<file path="src/rtl/button_debouncer.sv">
// Multi-channel push-button debouncer: two-flop sync, stability counter,
// press/release strobes and per-channel auto-repeat.
module button_debouncer_ch #(
  parameter int STABLE_CYCLES = 500000,
  parameter int REPEAT_DELAY  = 25000000,
  parameter int REPEAT_RATE   = 5000000
) (
  input  logic clk,
  input  logic rst,
  input  logic btn_n,
  output logic pressed,
  output logic press_pulse,
  output logic release_pulse,
  output logic repeat_pulse
);
  localparam int SW   = (STABLE_CYCLES < 2) ? 1 : $clog2(STABLE_CYCLES);
  localparam int RMAX = (REPEAT_DELAY > REPEAT_RATE) ? REPEAT_DELAY : REPEAT_RATE;
  localparam int RW   = (RMAX < 2) ? 1 : $clog2(RMAX);

  typedef enum logic [1:0] {IDLE, HELD, REPEATING} state_e;

  logic          sync1_q, sample_q;
  logic [SW-1:0] scnt_q, scnt_d;
  logic          pressed_q, pressed_d;
  logic [RW-1:0] rcnt_q;
  state_e        state_q;
  logic          press_q, rel_q, rpt_q;
  logic          differ, accept, accept_press, accept_release, rpt_hit;

  always_ff @(posedge clk) begin
    if (rst) begin
      sync1_q  <= 1'b1;
      sample_q <= 1'b1;
    end else begin
      sync1_q  <= btn_n;
      sample_q <= sync1_q;
    end
  end

  // sample is active-low; it "differs" when its level disagrees with the debounced state
  assign differ         = (~sample_q) != pressed_q;
  assign accept         = differ && (scnt_q == SW'(STABLE_CYCLES - 1));
  assign accept_press   = accept && !pressed_q;
  assign accept_release = accept && pressed_q;

  always_comb begin
    scnt_d    = scnt_q + 1'b1;
    pressed_d = pressed_q;
    if (!differ || accept) scnt_d = '0;
    if (accept) pressed_d = ~pressed_q;
  end

  always_ff @(posedge clk) begin
    if (rst) begin
      scnt_q    <= '0;
      pressed_q <= 1'b0;
    end else begin
      scnt_q    <= scnt_d;
      pressed_q <= pressed_d;
    end
  end

  // With REPEAT_RATE == 0 the channel parks in HELD and never fires a repeat
  assign rpt_hit = (REPEAT_RATE != 0) &&
                   (((state_q == HELD)      && (rcnt_q == RW'(REPEAT_DELAY - 1))) ||
                    ((state_q == REPEATING) && (rcnt_q == RW'(REPEAT_RATE - 1))));

  always_ff @(posedge clk) begin
    if (rst) begin
      state_q <= IDLE;
      rcnt_q  <= '0;
      press_q <= 1'b0;
      rel_q   <= 1'b0;
      rpt_q   <= 1'b0;
    end else begin
      press_q <= accept_press;
      rel_q   <= accept_release;
      rpt_q   <= 1'b0;
      case (state_q)
        IDLE: begin
          rcnt_q <= '0;
          if (accept_press) state_q <= HELD;
        end
        HELD, REPEATING: begin
          // release wins over a coinciding repeat slot
          if (accept_release) begin
            state_q <= IDLE;
            rcnt_q  <= '0;
          end else if (rpt_hit) begin
            rpt_q   <= 1'b1;
            rcnt_q  <= '0;
            state_q <= REPEATING;
          end else if (REPEAT_RATE != 0) begin
            rcnt_q <= rcnt_q + 1'b1;
          end
        end
        default: begin
          state_q <= IDLE;
          rcnt_q  <= '0;
        end
      endcase
    end
  end

  assign pressed       = pressed_q;
  assign press_pulse   = press_q;
  assign release_pulse = rel_q;
  assign repeat_pulse  = rpt_q;
endmodule

module button_debouncer #(
  parameter int NUM_BUTTONS   = 4,
  parameter int STABLE_CYCLES = 500000,
  parameter int REPEAT_DELAY  = 25000000,
  parameter int REPEAT_RATE   = 5000000
) (
  input  logic                   clk,
  input  logic                   rst,
  input  logic [NUM_BUTTONS-1:0] btn_n,
  output logic [NUM_BUTTONS-1:0] pressed,
  output logic [NUM_BUTTONS-1:0] press_pulse,
  output logic [NUM_BUTTONS-1:0] release_pulse,
  output logic [NUM_BUTTONS-1:0] repeat_pulse,
  output logic                   any_pressed
);
  for (genvar i = 0; i < NUM_BUTTONS; i++) begin : g_ch
    button_debouncer_ch #(
      .STABLE_CYCLES(STABLE_CYCLES),
      .REPEAT_DELAY (REPEAT_DELAY),
      .REPEAT_RATE  (REPEAT_RATE)
    ) u_ch (
      .clk          (clk),
      .rst          (rst),
      .btn_n        (btn_n[i]),
      .pressed      (pressed[i]),
      .press_pulse  (press_pulse[i]),
      .release_pulse(release_pulse[i]),
      .repeat_pulse (repeat_pulse[i])
    );
  end

  assign any_pressed = |pressed;
endmodule

</file>
<file path="config.mk">
export PLATFORM = ihp-sg13g2
export DESIGN_NAME = button_debouncer
export DESIGN_NICKNAME = d
export VERILOG_FILES = /design/src/rtl/button_debouncer.sv
export SDC_FILE = /design/constraint.sdc
export NUM_CORES = 1
export LEC_CHECK = 0
export BUFFER_PORTS_ARGS = -buffer_cell sg13g2_buf_2
export CAP_MARGIN = 20
export CELL_PAD_IN_SITES_DETAIL_PLACEMENT = 0
export CELL_PAD_IN_SITES_GLOBAL_PLACEMENT = 1
export CORE_MARGIN = 20
export CORE_UTILIZATION = 40
export CTS_CLUSTER_DIAMETER = 60
export DETAILED_ROUTE_END_ITERATION = 8
export GPL_ROUTABILITY_DRIVEN = 1
export PLACE_DENSITY = 0.73
export SKIP_CTS_REPAIR_TIMING = 1
export SLEW_MARGIN = 20
export SYNTH_ARGS = -nofsm -noshare
export SYNTH_HDL_FRONTEND = slang
export SYNTH_SLANG_ARGS = --single-unit
</file>
<file path="constraint.sdc">
create_clock -name clk -period 1.2 [get_ports clk]
set_clock_uncertainty 0.05 [all_clocks]
set_input_delay 0.18 -clock clk [delete_from_list [all_inputs] [get_ports clk]]
set_output_delay 0.18 -clock clk [all_outputs]
set_load 0.02 [all_outputs]
</file>
==> flow_summary_export.csv, run 1 <==
group,metric,value,unit
job,drv_cap,0,
grt,grt_overflow,0,
pwr,p_int,0.0141,W
routing,dr.pass1.iters,4,
grt,grt_pass1_wl,49700,um
routing,viasPerCell,5.09,
synth,synth_ff_type,"dfrbpq_1",
grt,grt_max_degree,9,
synth,syn_avg_cell_area,18.2,um^2
grt,grt_pass1_vias,8559,
clocking,cts_tree,"done",
routing,drc,0,
pwr,ir_worst_vdd,23.3,mV
critical_path,setup.worst_path.start,"g_ch[1].u_ch.scnt_q[8]",
clocking,clkLatencyLatePin,290,ps
timing,period_share,1.09,
finish,diodes,0,
timing,slew_viol_final,0,
timing,hold_ws,176,ps
synth,synth_most_common_cell,"dfrbpq_1",
outcome,violations,"setup timing",
synth,ys_seq_area_frac,0.511,
timing,worstMarginPinSlew,224,ps
pwr,power.density,607,mW/mm^2
routing,drtAntennaViolNets,0,
timing,drv_fanout,0,
critical_path,end_kind,"flip-flop",
critical_path,worst_ep_arrival_time,1420,ps
clocking,clockBufferDepth,3,
critical_path,crit_fanout,8,
timing,rsz0062_at_grt,"yes",
placed_design,port_buffers,22,
clocking,cts-htree-levels,3,
floorplan,nWellTaps,0,
floorplan,die_y,263,um
pwr,seqPwrFrac,0.571,
synth,synth_area_leader_cell,"dfrbpq_1",
placed_design,finalWeightedCongestion,0.457,
hold_path,min_path_type,"in -> reg",
pwr,cellLeakagePower,1520,nW
pwr,p_comb_frac,0.013,
floorplan,core.rowCount,58,
synth,ys_types,33,
pwr,p_switching,0.00236,W
synth,ys_seq_elements,208,
finish,area_delta_synth_final,36.1,%
clocking,clk_pin_slew,20,ps
timing,hold_violations,0,
hold_path,whs_path_depth,3,
critical_path,worstRegToRegCells,9,
clocking,cts_buffers,39,
critical_path,reg2reg_to,"g_ch[1].u_ch.rcnt_q[13]",
routing,routed_wirelength,31400,um
routing,vias,8416,
critical_path,reg2reg_from,"g_ch[1].u_ch.scnt_q[8]",
timing,worst_slack,-102,ps
routing,drt_iter0_drc,278,
timing,slew_headroom,0.911,
synth,yosysWarnings,1,
critical_path,worst_setup_path_start_kind,"flip-flop",
timing,fmax,768,MHz
pwr,power.share.switching,0.143,
critical_path,required,1320,ps
floorplan,initial_core_util,0.408,
grt,gr-usage-all-layers,0.0579,
placed_design,preCtsSetupSlack,-195,ps
floorplan,die_area,0.0693,mm^2
floorplan,pin_count,23,
clocking,numClockSinks,208,
synth,synth_common_cells,"dfrbpq_1, nor2_1, xor2_1, nand2_1, nor3_1",
finish,nets,1645,
floorplan,die_w,263,um
grt,grt_antenna_before_repair,0,
critical_path,critPathKind,"reg -> reg",
outcome,outcome,"complete, but fails checks",
synth,synth_top_area_frac,0.511,
pwr,clockPowerShare,0.416,
critical_path,crit_path_end,"g_ch[1].u_ch.rcnt_q[13]",
finish,layout-drive-gt1-share,0.256,
synth,netlist_area,0.0199,mm^2
finish,fillers,2648,
floorplan,core,0.0488,mm^2
synth,synth.area.top_cells,"dfrbpq_1, xor2_1, xnor2_1, nor2_1, nor3_1",
clocking,cts-root-buf,"buf_8",
synth,syn_inst,1097,
timing,final-setup-viol-count,132,
routing,wl_per_cell,19.0,um
critical_path,r2r_slack,-100,ps
timing,fin_crit,1300,ps
placed_design,hpwl,22600,um
==> worst min path at each step <==
stage                                 start                  endpoint  slack [ps]
floorplan           g_ch[0].u_ch.state_q[1]   g_ch[0].u_ch.state_q[0]         200
global placement       g_ch[1].u_ch.sync1_q     g_ch[1].u_ch.sample_q         220
detailed placement     g_ch[1].u_ch.sync1_q     g_ch[1].u_ch.sample_q         220
CTS                                btn_n[0]      g_ch[0].u_ch.sync1_q         -20
global route                            rst  g_ch[2].u_ch.press_pulse         170
finish                                  rst      g_ch[2].u_ch.pressed         180
==> cells by family after synthesis <==
kind of cell | Yosys count | synth area share
xor gates and xnor gates | 177 | 0.129
other | 1 | 0.000364
buffers and inverters | 105 | 0.0653
DFF | 208 | 0.511
and+or+nand+nor | 588 | 0.285
AOI/OAI and AO/OA | 18 | 0.00865
==> layout make-up <==
class                      count  area (um^2)  share of cell area
clock buffer                  44         1730              0.0640
clock inverter                10         78.0             0.00288
inverter                      18         98.0             0.00361
multi-input combinational    783         9310               0.343
sequential                   208        10200               0.378
tie                          208         1510              0.0557
timing repair buffer         381         4140               0.153
==> sequential cells by signal, indices dropped and copies added, names as in the netlist <==
name and count:
g_ch.u_ch.repeat_pulse 4, g_ch.u_ch.rcnt_q 100, g_ch.u_ch.scnt_q 76, g_ch.u_ch.state_q 8, g_ch.u_ch.press_pulse 4, g_ch.u_ch.sample_q 4, g_ch.u_ch.sync1_q 4, g_ch.u_ch.release_pulse 4
g_ch.u_ch.pressed 4
==> power by group through the flow <==
stage / sequential (W) / combinational [W] / clock [W]
floorplan: 0.00947 / 0.000128 / 0
global placement: 0.00947 / 0.000158 / 0
detailed placement: 0.00947 / 0.000159 / 0
CTS: 0.00939 / 0.000159 / 0.00699
global route: 0.00939 / 0.000241 / 0.00724
finish: 0.00940 / 0.000213 / 0.00686
==> per-stage QoR <==
stage | util | power [W] | area (um^2) | cells | TNS, ps
floorplan | - | 0.00959 | 21600 | 1304 | -1420
global placement | 0.476 | 0.00963 | 23200 | 1538 | -9720
detailed placement | 0.476 | 0.00963 | 23200 | 1539 | -11220
CTS | 0.513 | 0.0165 | 25100 | 1593 | -13060
global route | 0.555 | 0.0169 | 27100 | 1652 | -19400
finish | 0.555 | 0.0165 | 27100 | 1652 | -6190
==> routing by layer <==
| layer | wire length (um) | vias to the layer above | track usage |
|---|---|---|---|
| Metal1 | - | 4775 | - |
| Metal2 | 18800 | 3579 | 0.149 |
| Metal3 | 12200 | 62 | 0.0885 |
| Metal5 | 0 | - | 0 |
| Metal4 | 370 | 0 | 0.000565 |
==> critical path, stage by stage (launching register included) <==
cell	delay [ps]
dfrbpq_2	180
nor2b_2	110
nand4_1	110
buf_2	100
nor4_2	170
or3_1	170
buf_2	90
buf_8	90
buf_16	80
nor3_1	30
==> cells in the final DEF (no fill, tap or decap), types with 53 or more instances in the layout <==
| cell type | synthesis | final |
|---|---|---|
| xnor2_1 | 72 | 72 |
| nor3_2 | 36 | 97 |
| nor2_2 | 1 | 55 |
| buf_8 | 21 | 53 |
| nor2_1 | 119 | 65 |
| nand4_1 | 62 | 62 |
| dfrbpq_1 | 208 | 178 |
| xor2_1 | 105 | 105 |
| tiehi | 1 | 208 |
| buf_1 | 34 | 238 |
| nand2_1 | 89 | 83 |
| buf_2 | 12 | 75 |
(Power assumes the default switching activity.)
==> run 2: changes to the inputs <==
Settings changed: CTS_BUF_LIST set to sg13g2_buf_8.
==> flow_summary_export.csv, run 2 (synthesis results as in run 1) <==
group,metric,value,unit
outcome,outcome,"complete, but fails checks",
outcome,violations,"setup timing",
finish,diodes,0,
finish,nets,1639,
pwr,p_comb_frac,0.015,
critical_path,worst_ep_arrival_time,1410,ps
job,drv_cap,0,
critical_path,critPathSlowestCell,"nor4_2",
critical_path,r2r_slack,-110,ps
floorplan,pin_count,23,
clocking,clockBufferDepth,3,
timing,fmax,766,MHz
critical_path,max_stage_delay,210,ps
routing,dr.pass1.iters,4,
finish,area_delta_synth_final,32.3,%
clocking,clkLatencyLatePin,270,ps
hold_path,hold_start,"rst",
timing,rsz0062_at_grt,"yes",
finish,final_common_cell,"buf_1",
routing,wl_metal4,328,um
clocking,cts-root-buf,"buf_8",
floorplan,die_w,263,um
routing,highest_layer,"Metal4",
critical_path,crit_fanout,7,
finish,fillers,2706,
pwr,power.share.switching,0.143,
critical_path,reg2reg_to,"g_ch[0].u_ch.rcnt_q[21]",
routing,viasPerCell,5.10,
timing,slew_viol_final,0,
pwr,power.density,540,mW/mm^2
floorplan,nWellTaps,0,
clocking,clk_pin_slew,30,ps
pwr,ir_worst_vdd,8.28,mV
critical_path,setup.worst_path.start,"g_ch[0].u_ch.scnt_q[13]",
critical_path,reg2reg_from,"g_ch[0].u_ch.scnt_q[13]",
critical_path,cp_num_buf_inv,2,
critical_path,worst_setup_path_start_kind,"flip-flop",
finish,largestRegisters,"g_ch.u_ch.rcnt_q x100, g_ch.u_ch.scnt_q x76, g_ch.u_ch.state_q x8",
timing,final-setup-viol-count,157,
pwr,p_switching,0.00203,W
timing,hold_violations,0,
finish,fin_util,0.540,
routing,drc,0,
grt,grt_max_degree,9,
placed_design,dpl.cell_count,1539,
finish,layout-drive-gt1-share,0.257,
critical_path,worstRegToRegCells,7,
floorplan,die_area,0.0693,mm^2
timing,fin_crit,1310,ps
timing,period_share,1.09,
finish,regArea,0.0102,mm^2
timing,slew_headroom,0.908,
placed_design,place_area,0.0232,mm^2
grt,grt_pass1_wl,49300,um
placed_design,finalWeightedCongestion,0.457,
routing,drtAntennaViolNets,0,
timing,worstMarginPinSlew,230,ps
hold_path,hold_path_end,"g_ch[2].u_ch.pressed",
floorplan,die_y,263,um
critical_path,critPathKind,"reg -> reg",
timing,fin_setup_tns,-6970,ps
hold_path,whs_path_depth,3,
clocking,numClockSinks,208,
placed_design,hpwl,22600,um
routing,wl_metal3,12100,um
pwr,p_int,0.0122,W
grt,gr-usage-all-layers,0.0574,
clocking,cts-htree-levels,3,
routing,routed_wirelength,31200,um
grt,grt_antenna_before_repair,0,
hold_path,min_path_type,"in -> reg",
floorplan,core,0.0488,mm^2
critical_path,required,1300,ps
clocking,cts_tree,"done",
routing,wl_per_cell,18.9,um
finish,largest_reg_flops,100,
routing,drt_iter0_drc,291,
routing,drt-metal2-wl,18800,um
pwr,seqPwrFrac,0.659,
timing,worst_slack,-106,ps
pwr,clockPowerShare,0.326,
floorplan,core.rowCount,58,
pwr,cellLeakagePower,1540,nW
finish,stdcell_count,1646,
timing,drv_fanout,0,
critical_path,end_kind,"flip-flop",
finish,multi_input_area,0.00934,mm^2
critical_path,crit_chain,"nor2b_2 -> nand4_1 -> nor4_2 -> buf_2 -> nand2b_2 -> buf_8 -> nor3_1",
finish,final_cell_area,0.0264,mm^2
finish,final_cell_mix,"buf_1, tiehi, dfrbpq_1",
floorplan,initial_core_util,0.408,
grt,grt_overflow,0,
routing,vias,8393,
critical_path,path_delay_family,"simple AND/OR/NAND/NOR gates",
clocking,cts_buffers,39,
placed_design,port_buffers,22,
grt,grt_pass1_vias,8549,
finish,regMostFlops,"g_ch.u_ch.rcnt_q",
==> run 2: changes by cell type in the layout (fill, tap and decap cells not counted), moves of 2 or more <==
cell | previous run | this run
buf_1 | 238 | 234
buf_16 | 44 | 12
buf_8 | 53 | 83
dfrbpq_1 | 178 | 181
dfrbpq_2 | 30 | 27
nor2_1 | 65 | 63
nor2_2 | 55 | 57
nor3_1 | 28 | 24
nor3_2 | 97 | 101
==> run 2: power by group through the flow <==
stage / clock network [W] / logic, W / registers [W]
after floorplan: 0 / 0.000128 / 0.00947
after global placement: 0 / 0.000158 / 0.00947
after detailed placement: 0 / 0.000159 / 0.00947
after CTS: 0.00474 / 0.000159 / 0.00937
after global routing: 0.00499 / 0.000240 / 0.00937
final: 0.00464 / 0.000212 / 0.00938
==> run 2: routing by layer <==
layer | global-route usage | up-vias
Metal5 | 0 | -
Metal4 | 0.000565 | 0
Metal3 | 0.0863 | 51
Metal2 | 0.150 | 3586
Metal1 | - | 4756
==> run 2: worst max-delay path by stage <==
stage | to | slack [ps] | depth (start not counted)
after floorplan | g_ch[2].u_ch.rcnt_q[10] | -40 | 7
after global placement | g_ch[0].u_ch.rcnt_q[6] | -230 | 7
after detailed placement | g_ch[0].u_ch.rcnt_q[11] | -200 | 7
after CTS | g_ch[0].u_ch.rcnt_q[13] | -200 | 7
after global routing | g_ch[0].u_ch.rcnt_q[21] | -170 | 7
final | g_ch[0].u_ch.rcnt_q[21] | -110 | 7
==> run 2: area by class of cell <==
type	count	share of cell area
Timing Repair Buffer	375	0.154
Multi-Input combinational cell	783	0.354
Tie cell	208	0.0573
Clock inverter	10	0.00296
Sequential cell	208	0.388
Clock buffer	44	0.0394
Inverter	18	0.00372
==> run 2: metrics by stage <==
step	worst slack (ps)	hold WS, ps	total power, W
2_1_floorplan	-35.7	201	0.00959
3_3_place_gp	-228	220	0.00963
3_5_place_dp	-195	222	0.00963
4_1_cts	-204	-3.85	0.0143
5_1_grt	-174	187	0.0146
6_report	-106	184	0.0142
==> run 2: tightest hold or removal path, delay by kind of cell <==
kind / cells / cell delay [ps]
buffers and inverters: 2 / 250
and+or+nand+nor: 1 / 50
